File: src/rtl/mdio_read_seq_if.sv
// mdio_read_seq_if: register-file and MDIO capture-memory signals of the read sequencer.
// master is the sequencer view, slave the register-file/downstream view.
interface mdio_read_seq_if;
    logic        mdio_read_en;
    logic        rf_96path_en;
    logic        rf_rd_req;
    logic        rf_auto_inc_en;
    logic        rf_ptr_load;
    logic [6:0]  rf_start_sel;
    logic [14:0] rf_start_addr;
    logic [8:0]  rf_mdio_pkt_data;
    logic        rf_mdio_read_pulse;
    logic [6:0]  rf_mdio_data_sel;
    logic [14:0] rf_mdio_memory_addr;
    logic [8:0]  rf_rd_data;
    logic        rf_rd_valid;
    logic        rf_busy;
    logic        rf_seq_end;
    logic        rf_req_drop;

    modport master (
        input  mdio_read_en, rf_96path_en, rf_rd_req, rf_auto_inc_en, rf_ptr_load,
               rf_start_sel, rf_start_addr, rf_mdio_pkt_data,
        output rf_mdio_read_pulse, rf_mdio_data_sel, rf_mdio_memory_addr, rf_rd_data,
               rf_rd_valid, rf_busy, rf_seq_end, rf_req_drop
    );

    modport slave (
        output mdio_read_en, rf_96path_en, rf_rd_req, rf_auto_inc_en, rf_ptr_load,
               rf_start_sel, rf_start_addr, rf_mdio_pkt_data,
        input  rf_mdio_read_pulse, rf_mdio_data_sel, rf_mdio_memory_addr, rf_rd_data,
               rf_rd_valid, rf_busy, rf_seq_end, rf_req_drop
    );
endinterface

File: src/rtl/mdio_read_seq.sv
// mdio_read_seq: turns host read requests into read pulses, waits RD_LAT cycles,
// latches the returned data and auto-advances the sel/addr pointer.
module mdio_read_seq #(
    parameter int RD_LAT = 2
) (
    input logic clk,
    input logic rstn,
    mdio_read_seq_if.master bus
);
    typedef enum logic [1:0] {IDLE, STRIKE, WAIT, CAPTURE} state_t;

    state_t      state, state_n;
    logic [2:0]  cnt, cnt_n;
    logic [6:0]  sel, sel_n;
    logic [14:0] addr, addr_n;
    logic [8:0]  data, data_n;
    logic        valid, valid_n;
    logic        seq_end, seq_end_n;
    logic        drop, drop_n;
    logic [6:0]  last;
    logic        at_end;

    assign last   = bus.rf_96path_en ? 7'd95 : 7'd47;
    // a start sel beyond LAST also counts as the end of the sequence
    assign at_end = (sel > last) || (sel == last && &addr);

    always_comb begin
        state_n   = state;
        cnt_n     = cnt;
        sel_n     = sel;
        addr_n    = addr;
        valid_n   = 1'b0;
        seq_end_n = seq_end;
        data_n    = bus.mdio_read_en ? data : 9'd0;
        drop_n    = drop | (bus.rf_rd_req & ~bus.rf_ptr_load &
                            ((state != IDLE) | seq_end | ~bus.mdio_read_en));
        if (bus.rf_ptr_load || !bus.mdio_read_en)
            state_n = IDLE;
        else
            case (state)
                IDLE:   state_n = (bus.rf_rd_req && !seq_end) ? STRIKE : IDLE;
                STRIKE: begin
                    state_n = WAIT;
                    cnt_n   = 3'(RD_LAT - 1);
                end
                WAIT:   begin
                    cnt_n   = cnt - 3'd1;
                    state_n = (cnt <= 3'd1) ? CAPTURE : WAIT;
                end
                default: begin
                    state_n   = IDLE;
                    data_n    = bus.rf_mdio_pkt_data;
                    valid_n   = 1'b1;
                    seq_end_n = seq_end | at_end;
                    if (bus.rf_auto_inc_en && !at_end)
                        {sel_n, addr_n} = {sel, addr} + 22'd1;
                end
            endcase
        if (bus.rf_ptr_load) begin
            sel_n     = bus.rf_start_sel;
            addr_n    = bus.rf_start_addr;
            seq_end_n = 1'b0;
            drop_n    = 1'b0;
        end
    end

    always_ff @(posedge clk or negedge rstn) begin
        if (!rstn) begin
            state   <= IDLE;
            cnt     <= 3'd0;
            sel     <= 7'd0;
            addr    <= 15'd0;
            data    <= 9'd0;
            valid   <= 1'b0;
            seq_end <= 1'b0;
            drop    <= 1'b0;
        end else begin
            state   <= state_n;
            cnt     <= cnt_n;
            sel     <= sel_n;
            addr    <= addr_n;
            data    <= data_n;
            valid   <= valid_n;
            seq_end <= seq_end_n;
            drop    <= drop_n;
        end
    end

    assign bus.rf_mdio_read_pulse  = (state == STRIKE);
    assign bus.rf_busy             = (state != IDLE);
    assign bus.rf_mdio_data_sel    = sel;
    assign bus.rf_mdio_memory_addr = addr;
    assign bus.rf_rd_data          = data;
    assign bus.rf_rd_valid         = valid;
    assign bus.rf_seq_end          = seq_end;
    assign bus.rf_req_drop         = drop;
endmodule
File: src/flat_wrapper.sv
// flat-port wrapper written by rule: the top's interface ports become plain ports
module mdio_read_seq_flat 
#(
    parameter int RD_LAT = 2
)
  (clk, rstn, bus_mdio_read_en, bus_rf_96path_en, bus_rf_rd_req, bus_rf_auto_inc_en, bus_rf_ptr_load, bus_rf_start_sel, bus_rf_start_addr, bus_rf_mdio_pkt_data, bus_rf_mdio_read_pulse, bus_rf_mdio_data_sel, bus_rf_mdio_memory_addr, bus_rf_rd_data, bus_rf_rd_valid, bus_rf_busy, bus_rf_seq_end, bus_rf_req_drop);
  mdio_read_seq_if bus_i ();
  input logic clk;
  input logic rstn;
  input wire logic [$bits(bus_i.mdio_read_en)-1:0] bus_mdio_read_en;
  input wire logic [$bits(bus_i.rf_96path_en)-1:0] bus_rf_96path_en;
  input wire logic [$bits(bus_i.rf_rd_req)-1:0] bus_rf_rd_req;
  input wire logic [$bits(bus_i.rf_auto_inc_en)-1:0] bus_rf_auto_inc_en;
  input wire logic [$bits(bus_i.rf_ptr_load)-1:0] bus_rf_ptr_load;
  input wire logic [$bits(bus_i.rf_start_sel)-1:0] bus_rf_start_sel;
  input wire logic [$bits(bus_i.rf_start_addr)-1:0] bus_rf_start_addr;
  input wire logic [$bits(bus_i.rf_mdio_pkt_data)-1:0] bus_rf_mdio_pkt_data;
  output wire logic [$bits(bus_i.rf_mdio_read_pulse)-1:0] bus_rf_mdio_read_pulse;
  output wire logic [$bits(bus_i.rf_mdio_data_sel)-1:0] bus_rf_mdio_data_sel;
  output wire logic [$bits(bus_i.rf_mdio_memory_addr)-1:0] bus_rf_mdio_memory_addr;
  output wire logic [$bits(bus_i.rf_rd_data)-1:0] bus_rf_rd_data;
  output wire logic [$bits(bus_i.rf_rd_valid)-1:0] bus_rf_rd_valid;
  output wire logic [$bits(bus_i.rf_busy)-1:0] bus_rf_busy;
  output wire logic [$bits(bus_i.rf_seq_end)-1:0] bus_rf_seq_end;
  output wire logic [$bits(bus_i.rf_req_drop)-1:0] bus_rf_req_drop;
  assign bus_i.mdio_read_en = bus_mdio_read_en;
  assign bus_i.rf_96path_en = bus_rf_96path_en;
  assign bus_i.rf_rd_req = bus_rf_rd_req;
  assign bus_i.rf_auto_inc_en = bus_rf_auto_inc_en;
  assign bus_i.rf_ptr_load = bus_rf_ptr_load;
  assign bus_i.rf_start_sel = bus_rf_start_sel;
  assign bus_i.rf_start_addr = bus_rf_start_addr;
  assign bus_i.rf_mdio_pkt_data = bus_rf_mdio_pkt_data;
  assign bus_rf_mdio_read_pulse = bus_i.rf_mdio_read_pulse;
  assign bus_rf_mdio_data_sel = bus_i.rf_mdio_data_sel;
  assign bus_rf_mdio_memory_addr = bus_i.rf_mdio_memory_addr;
  assign bus_rf_rd_data = bus_i.rf_rd_data;
  assign bus_rf_rd_valid = bus_i.rf_rd_valid;
  assign bus_rf_busy = bus_i.rf_busy;
  assign bus_rf_seq_end = bus_i.rf_seq_end;
  assign bus_rf_req_drop = bus_i.rf_req_drop;
  mdio_read_seq #(.RD_LAT(RD_LAT)) u_core (.clk(clk), .rstn(rstn), .bus(bus_i));
endmodule
File: config.mk
export PLATFORM = asap7
export DESIGN_NAME = mdio_read_seq_flat
export DESIGN_NICKNAME = d
export VERILOG_FILES = /design/src/rtl/mdio_read_seq_if.sv /design/src/rtl/mdio_read_seq.sv /design/src/flat_wrapper.sv
export SDC_FILE = /design/constraint.sdc
export NUM_CORES = 1
export LEC_CHECK = 0
export BUFFER_PORTS_ARGS = -buffer_cell BUFx2_ASAP7_75t_R
export CAP_MARGIN = 25
export CORE_AREA = 1 1 8.9 9.1
export CORNER = BC
export CTS_CLUSTER_SIZE = 24
export DETAILED_ROUTE_END_ITERATION = 7
export DIE_AREA = 0 0 9.9 10.1
export PLACE_DENSITY = 0.83
export SYNTH_ARGS = -nofsm -noshare
export SYNTH_HDL_FRONTEND = slang
export SYNTH_SLANG_ARGS = --single-unit
File: constraint.sdc
# times in ps, capacitances in fF
create_clock -name clk -period 450 [get_ports clk]
set_input_delay 0 -clock clk [delete_from_list [all_inputs] [get_ports clk]]
set_output_delay 0 -clock clk [all_outputs]
set_load 2 [all_outputs]
==> results.md, run 1 <==
* GR Util All Layers at 0.0968
* Vias at 3113
* Vias in the first global route at 2905
* Status: finished, violations left
* First-pass GRT wire length at 1.27 mm
* Clock network power share at 0.297
* Register-to-Register Path Depth at 8
* Number of diodes at 0
* Post-layout util at 0.773
* I/O pin total at 74
* Setup violators final at 0
* CTS max path bufs at 2
* Drt total wl at 776 um
* DRT iter0 DRCs at 34
* Post-CTS Resized at 0
* TritonCTS clock tree: done
* Vias per cell at 6.31
* Sequential share of power at 0.419
* Pin count of the biggest net entering global routing at 40
* Flops & latches, synth at 39
* Max incr delay on CP at 71 ps
* RSZ-0062 raised after global routing: false
* Layout cell share with drive strength beyond 1 at 0.446
* Buffers on Ports at 73
* Postcts setup bufs at 0
* Area Overhead vs Synth at 42.4%
* Remaining global-route overflow at 0
* Clock sink count at 39
* P_int at 0.000184 W
* Die area at 100 um2
* Max-cap violations at 0
* Syn Area/Cell at 0.133 um2
* Slew Viols, Final at 0
* Rel. slew slack at 0.597
* Setup TNS at 0 ps
* Switching Fraction at 0.327
* Critical Path, Cell by Cell: NOR2x1, NAND2x1, INVx1, AND3x1, AOI21x1, AOI21x1, OA222x2, BUFx2
* Worst Setup SP: u_core.state[0]
* Simple-gate portion of the synthesized area at 0.172
* Num CTS Buffers at 5
* Adder-cell share of the synthesized area at 0
* Hold WS at -0.743 ps
* Reg2Reg Launch Point: u_core.state[0]
* Yosys warns at 1
* Psw at 0.0000894 W
* DRC viols at 0
* M3 wire len at 392 um
* Hold buffers post-CTS at 81
* Largest family of logic cells by synthesized area: compound AO/OA/AOI/OAI gates
* WS Path Type: reg -> reg
* Core Footprint at 61.3 um2
* WL per Instance at 1.57 um
* DP HPWL at 524 um
* Post-route cell area at 47.4 um2
* PD cells at 5780 nW/um2
* CP top delay family: compound AO/OA/AOI/OAI gates
* Area after DPL at 40.7 um2
* FF-to-FF End: u_core.bus.rf_mdio_memory_addr[4]
* Cell Area, Synth at 33.3 um2
* Fmax at 3.20 GHz
* Fillers at 316
* Post-DRT Antenna Nets at 0
* CP max-delay cell: DFFASRHQNx1
* VDD IR max at 1680 uV
* CP required at 485 ps
* Setup crit start kind: flop
* Failing checks: hold timing
* Starting Density at 0.543
* Compound-cell area share of the yosys netlist at 0.255
* Crit path capture: u_core.bus.rf_mdio_memory_addr[4]
* Count of unique library cells instantiated by Yosys at 32
* # rows at 29
* R2r setup slk at 137 ps
* First-pass DRT Iterations at 4
* Sequential area share after synthesis at 0.444
* CP dominant cell by count: AOI21x1
* CP Capture Type: flop
* Crit path arrival time at 348 ps
* Min Tclk post-route at 313 ps
* Clk_skew at 4.20 ps
* Gate power share at 0.284
* Die Ht at 10.1 um
* Skew-Pair Late Insertion Delay at 39 ps
* CP Depth at 8
* Clock-pin transition on the worst setup and hold timing paths at 26 ps
* XOR/XNOR Fraction of Synth Area at 0.0241
* DIE WIDTH at 9.90 um
* Mapped Cells at 250
* LEAKAGE at 22.6 nW
* DR WL M4 at 92 um
* Min-delay worst type: in -> async
* GPL Wtd Cong at 0.582
* CP bufs+invs at 2
* M2 wire length at 261 um
* Crit share post-route at 0.695
* Fin. Hold Viols at 2
* H-tree depth at 2
* CP max FO at 20
* Clk Tree Root Cell: BUFx2
* Net count, final at 473
* Worst-Margin Slew at 129 ps
==> cell usage after synthesis <==
| master | n | area (um2) |
|---|---|---|
| NAND2x1 | 7 | 0.612 |
| OA222x2 | 1 | 0.175 |
| OR2x2 | 5 | 0.437 |
| AOI22x1 | 1 | 0.146 |
| AOI21x1 | 6 | 0.700 |
| AO22x1 | 4 | 0.525 |
| AO221x1 | 3 | 0.437 |
| NOR3x1 | 2 | 0.321 |
| NOR2x1 | 7 | 0.612 |
| OR4x1 | 3 | 0.306 |
| AO21x2 | 8 | 0.816 |
| OR5x1 | 3 | 0.350 |
| AO21x1 | 33 | 2.89 |
| XNOR2x2 | 5 | 0.802 |
| BUFx6f | 3 | 0.437 |
| AND3x1 | 15 | 1.31 |
| AND2x4 | 1 | 0.146 |
| AO32x1 | 14 | 1.63 |
| OR3x1 | 9 | 0.787 |
| OAI22x1 | 1 | 0.146 |
| AND2x2 | 6 | 0.525 |
| AND4x1 | 1 | 0.102 |
| OAI21x1 | 4 | 0.467 |
| BUFx2 | 10 | 0.729 |
| INVx1 | 50 | 2.19 |
| OR3x2 | 2 | 0.204 |
| OA21x2 | 3 | 0.306 |
| BUFx3 | 1 | 0.0875 |
| TIEHIx1 | 1 | 0.0437 |
| OA22x2 | 1 | 0.146 |
| DFFASRHQNx1 | 39 | 14.8 |
| OA211x2 | 1 | 0.117 |
==> worst reg2reg max path, stage delays in order, from the launching register on <==
cell and delay, ps:
DFFASRHQNx1 71, NOR2x1 24, NAND2x1 35, INVx1 38, AND3x1 31, AOI21x1 53, AOI21x1 17, OA222x2 27
BUFx2 14
==> sequential cells by signal, indices dropped and copies added (netlist names) <==
signal and count:
u_core.bus.rf_req_drop 1, u_core.bus.rf_mdio_data_sel 7, u_core.bus.rf_rd_data 9, u_core.cnt 3, u_core.bus.rf_rd_valid 1, u_core.bus.rf_seq_end 1, u_core.state 2, u_core.bus.rf_mdio_memory_addr 15
==> worst min path at each step <==
stage	startpoint	depth (start not counted)	slack, ps	to
global placement	bus_rf_mdio_pkt_data[6]	2	15	u_core.bus.rf_rd_data[6]
detailed placement	bus_rf_mdio_pkt_data[6]	2	15	u_core.bus.rf_rd_data[6]
global route	bus_rf_ptr_load	2	0.4	u_core.bus.rf_mdio_data_sel[6]
floorplan	rstn	0	-17	u_core.bus.rf_mdio_data_sel[0]
finish	rstn	3	-0.7	u_core.state[0]
CTS	bus_rf_ptr_load	2	0.9	u_core.bus.rf_mdio_data_sel[6]
==> kinds of logic (layout without fill, tap and decap cells) <==
family,after synthesis,after routing
and+or+nand+nor,61,61
xor gates and xnor gates,5,5
DFF,39,39
AOI/OAI and AO/OA,80,80
buffers and inverters,64,211
other,1,39
==> power groups by stage <==
| stage | sequential (W) | clock [W] | combinational (W) |
|---|---|---|---|
| after detailed placement | 0.000117 | 0 | 0.0000633 |
| final | 0.000115 | 0.0000814 | 0.0000777 |
| after floorplan | 0.000115 | 0 | 0.0000440 |
| after global placement | 0.000117 | 0 | 0.0000627 |
| after CTS | 0.000114 | 0.0000811 | 0.0000775 |
| after global routing | 0.000116 | 0.0000842 | 0.0000815 |
==> through the flow <==
stage | instances | power [W] | worst slack (ps)
5_1_grt | 493 | 0.000281 | 130
6_report | 493 | 0.000274 | 137
3_3_place_gp | 405 | 0.000180 | 154
2_1_floorplan | 288 | 0.000159 | 201
4_1_cts | 493 | 0.000273 | 142
3_5_place_dp | 405 | 0.000181 | 147
==> cell type report <==
class / count / area [um2] / area share
clock buffers: 7 / 0.773 / 0.0163
inverters: 50 / 2.19 / 0.0462
multi-input cells: 146 / 15.0 / 0.317
flip-flops and latches: 39 / 14.8 / 0.312
well taps: 58 / 1.69 / 0.0357
tie cells: 39 / 1.71 / 0.0360
repair buffers: 154 / 11.2 / 0.237
==> metal layers <==
layer | share of wire | global-route usage
M7 | 0 | 0
M6 | 0 | 0
M5 | 0.039 | 0.0259
M4 | 0.12 | 0.0320
M3 | 0.51 | 0.208
M2 | 0.34 | 0.205
==> placed cells by master, fill, tap and decap left out, types with 2 or more instances in the layout <==
| cell | netlist | layout |
|---|---|---|
| AND2x2 | 6 | 6 |
| AND3x1 | 15 | 15 |
| AO21x1 | 33 | 33 |
| AO21x2 | 8 | 8 |
| AO221x1 | 3 | 3 |
| AO22x1 | 4 | 4 |
| AO32x1 | 14 | 14 |
| AOI21x1 | 6 | 6 |
| BUFx2 | 10 | 159 |
| DFFASRHQNx1 | 39 | 39 |
| INVx1 | 50 | 50 |
| NAND2x1 | 7 | 7 |
| NOR2x1 | 7 | 7 |
| NOR3x1 | 2 | 2 |
| OA21x2 | 3 | 3 |
| OAI21x1 | 4 | 4 |
| OR2x2 | 5 | 5 |
| OR3x1 | 9 | 9 |
| OR3x2 | 2 | 2 |
| OR4x1 | 3 | 3 |
| OR5x1 | 3 | 3 |
| TIEHIx1 | 1 | 39 |
| XNOR2x2 | 5 | 5 |
(Power assumes the default switching activity.)
==> run 2: changes to the inputs <==
- CORE_AREA: 1 1 8.9 9.1 -> 1 1 9.1 9.3
- DIE_AREA: 0 0 9.9 10.1 -> 0 0 10.1 10.3
- PLACE_DENSITY: 0.83 -> 0.79
- clock period: 450 -> 310 ps (I/O delays scaled with it)
==> results.md, run 2 (same netlist as run 1, synthesis figures left out) <==
* Status: completed
* RSZ-0062 raised after global routing: false
* Remaining global-route overflow at 0 (unchanged)
* CP bufs+invs at 1 (-1)
* DRT iter0 DRCs at 48 (+41%)
* Starting Density at 0.511 (-0.0322)
* Slew Viols, Final at 0 (unchanged)
* Vias at 3142 (+0.93%)
* CP max FO at 20 (unchanged)
* Post-CTS Resized at 0 (unchanged)
* Vias in the first global route at 3025 (+4.1%)
* R2r setup slk at 30 ps (-107 ps)
* Drt total wl at 807 um (+4.0%)
* Reg2Reg Launch Point: u_core.bus.rf_mdio_memory_addr[5]
* Min-delay worst type: in -> reg
* Critical Path, Cell by Cell: OR3x1, OR3x2, OR3x2, AOI21x1, AO221x1, BUFx2
* GR Util All Layers at 0.0976 (+0.000818)
* Max-cap violations at 0 (unchanged)
* CP top delay family: simple AND/OR/NAND/NOR gates
* Fmax at 3.57 GHz (+12%)
* PD cells at 8320 nW/um2 (+44%)
* CP Capture Type: flop
* Setup violators final at 0 (unchanged)
* Hold Path Sink: u_core.bus.rf_seq_end
* Vias per cell at 6.22 (-1.5%)
* CP max-delay cell: DFFASRHQNx1
* Skew-Pair Late Insertion Delay at 41 ps (+2 ps)
* Post-DRT Antenna Nets at 0 (unchanged)
* Layout cell share with drive strength beyond 1 at 0.458 (+0.0124)
* DP HPWL at 546 um (+4.2%)
* DIE WIDTH at 10.1 um (+2.0%)
* Worst-Margin Slew at 131 ps (+1.94 ps)
* Die area at 104 um2 (+4.0%)
* H-tree depth at 2 (unchanged)
* Number of diodes at 0 (unchanged)
* VDD IR max at 2730 uV (+62%)
* DRC viols at 0 (unchanged)
* Postcts setup bufs at 0 (unchanged)
* Clock-pin transition on the worst setup and hold timing paths at 29 ps (+3 ps)
* Hold Path Depth at 5
* Commonest non-fill, non-tap cell in the layout: BUFx2
* I/O pin total at 74 (unchanged)
* Clk_skew at 4.43 ps (+0.232 ps)
* Post-route cell area at 48.2 um2 (+1.6%)
* Clock sink count at 39 (unchanged)
* Max incr delay on CP at 61 ps (-9 ps)
* Most frequent cells in the layout: 164 x BUFx2, 50 x INVx1, 39 x DFFASRHQNx1, 39 x TIEHIx1, 33 x AO21x1
* Area Overhead vs Synth at 44.7%
* # rows at 30 (+3.4%)
* Worst Setup SP: u_core.bus.rf_mdio_memory_addr[5]
* Register-to-Register Path Depth at 6 (-2)
* Hold Crit Start: bus_rf_96path_en
* Area after DPL at 41.1 um2 (+1.0%)
* Crit path arrival time at 308 ps (-40 ps)
* Num CTS Buffers at 5 (unchanged)
* Net count, final at 482 (+1.9%)
* FF-to-FF End: u_core.bus.rf_mdio_memory_addr[11]
* Rel. slew slack at 0.591 (-0.00606)
* LEAKAGE at 23.3 nW (+3.1%)
* CTS max path bufs at 2 (unchanged)
* Fin. Hold Viols at 0 (-2)
* WL per Instance at 1.60 um (+1.5%)
* Min Tclk post-route at 280 ps (-32.6 ps)
* First-pass DRT Iterations at 4 (unchanged)
* TritonCTS clock tree: done
* Setup crit start kind: flop
* CP dominant cell by count: OR3x2
* Hold WS at 2.89 ps (+3.63 ps)
* GPL Wtd Cong at 0.560 (-3.8%)
* Die Ht at 10.3 um (+2.0%)
* Pin count of the biggest net entering global routing at 40 (unchanged)
* Buffers on Ports at 73 (unchanged)
* Core Footprint at 65.2 um2 (+6.3%)
* Crit share post-route at 0.904 (+0.209)
* Number of flip-flops in the largest register at 15 (unchanged)
* WS Path Type: reg -> reg
* Clk Tree Root Cell: BUFx2
* Setup TNS at 0 ps (unchanged)
* CP required at 338 ps (-147 ps)
* First-pass GRT wire length at 1.34 mm (+5.0%)
run 2: cell count changes in the layout (fill, tap and decap cells not counted), sizes merged:
cell,previous run,this run
BUF,161,169
INV,50,52
run 2: worst min-delay path: stages:
cell and delay, ps:
BUFx2 12, OR3x1 11, AND2x2 15, AOI21x1 6, AO21x1 13
run 2: repair_timing:
item,4_1_cts,5_1_grt
setup endpoints to repair,0,0
hold buffers,86,0
hold endpoints to repair,74,0
run 2: final cells by class:
class                      count  area (um2)
inverter                      50        2.19
clock buffer                   6       0.598
multi-input combinational    146        15.0
clock inverter                 2       0.175
fill                         352        17.0
timing repair buffer         163        11.9
tap                           60        1.75
sequential                    39        14.8
tie                           39        1.71
run 2: power by group:
part	internal (W)	switching (W)	leakage (nW)
Clock	0.0000485	0.0000699	0.576
Combinational	0.0000635	0.0000528	18.5
Sequential	0.000148	0.0000177	4.30
Total	0.000260	0.000140	23.3
run 2: through the flow:
stage                     utilization  total power, W  worst slack [ps]  cells
after global routing            0.739        0.000413              24.1    505
after global placement          0.631        0.000262              50.6    411
after CTS                       0.739        0.000401              33.0    505
after detailed placement        0.631        0.000263              45.9    411
after floorplan                     -        0.000231              61.1    288
final                           0.739        0.000401              29.8    505
run 2: worst max-delay path by stage:
| stage | endpoint | slack [ps] | cells after the start |
|---|---|---|---|
| after floorplan | u_core.bus.rf_mdio_memory_addr[4] | 61 | 8 |
| after global placement | u_core.bus.rf_mdio_data_sel[1] | 51 | 6 |
| after global routing | u_core.bus.rf_mdio_memory_addr[11] | 24 | 6 |
| final | u_core.bus.rf_mdio_memory_addr[11] | 30 | 6 |
| after detailed placement | u_core.bus.rf_mdio_data_sel[3] | 46 | 6 |
| after CTS | u_core.bus.rf_mdio_memory_addr[11] | 33 | 6 |
run 2: layer usage:
layer,vias to the layer above,share of wire,routed length [um],global-route usage
M7,-,0,0,0
M6,0,0,0,0
M5,0,0.035,28,0.0282
M4,39,0.13,108,0.0350
M3,248,0.51,409,0.207
M2,1652,0.32,261,0.204
M1,1203,-,-,-
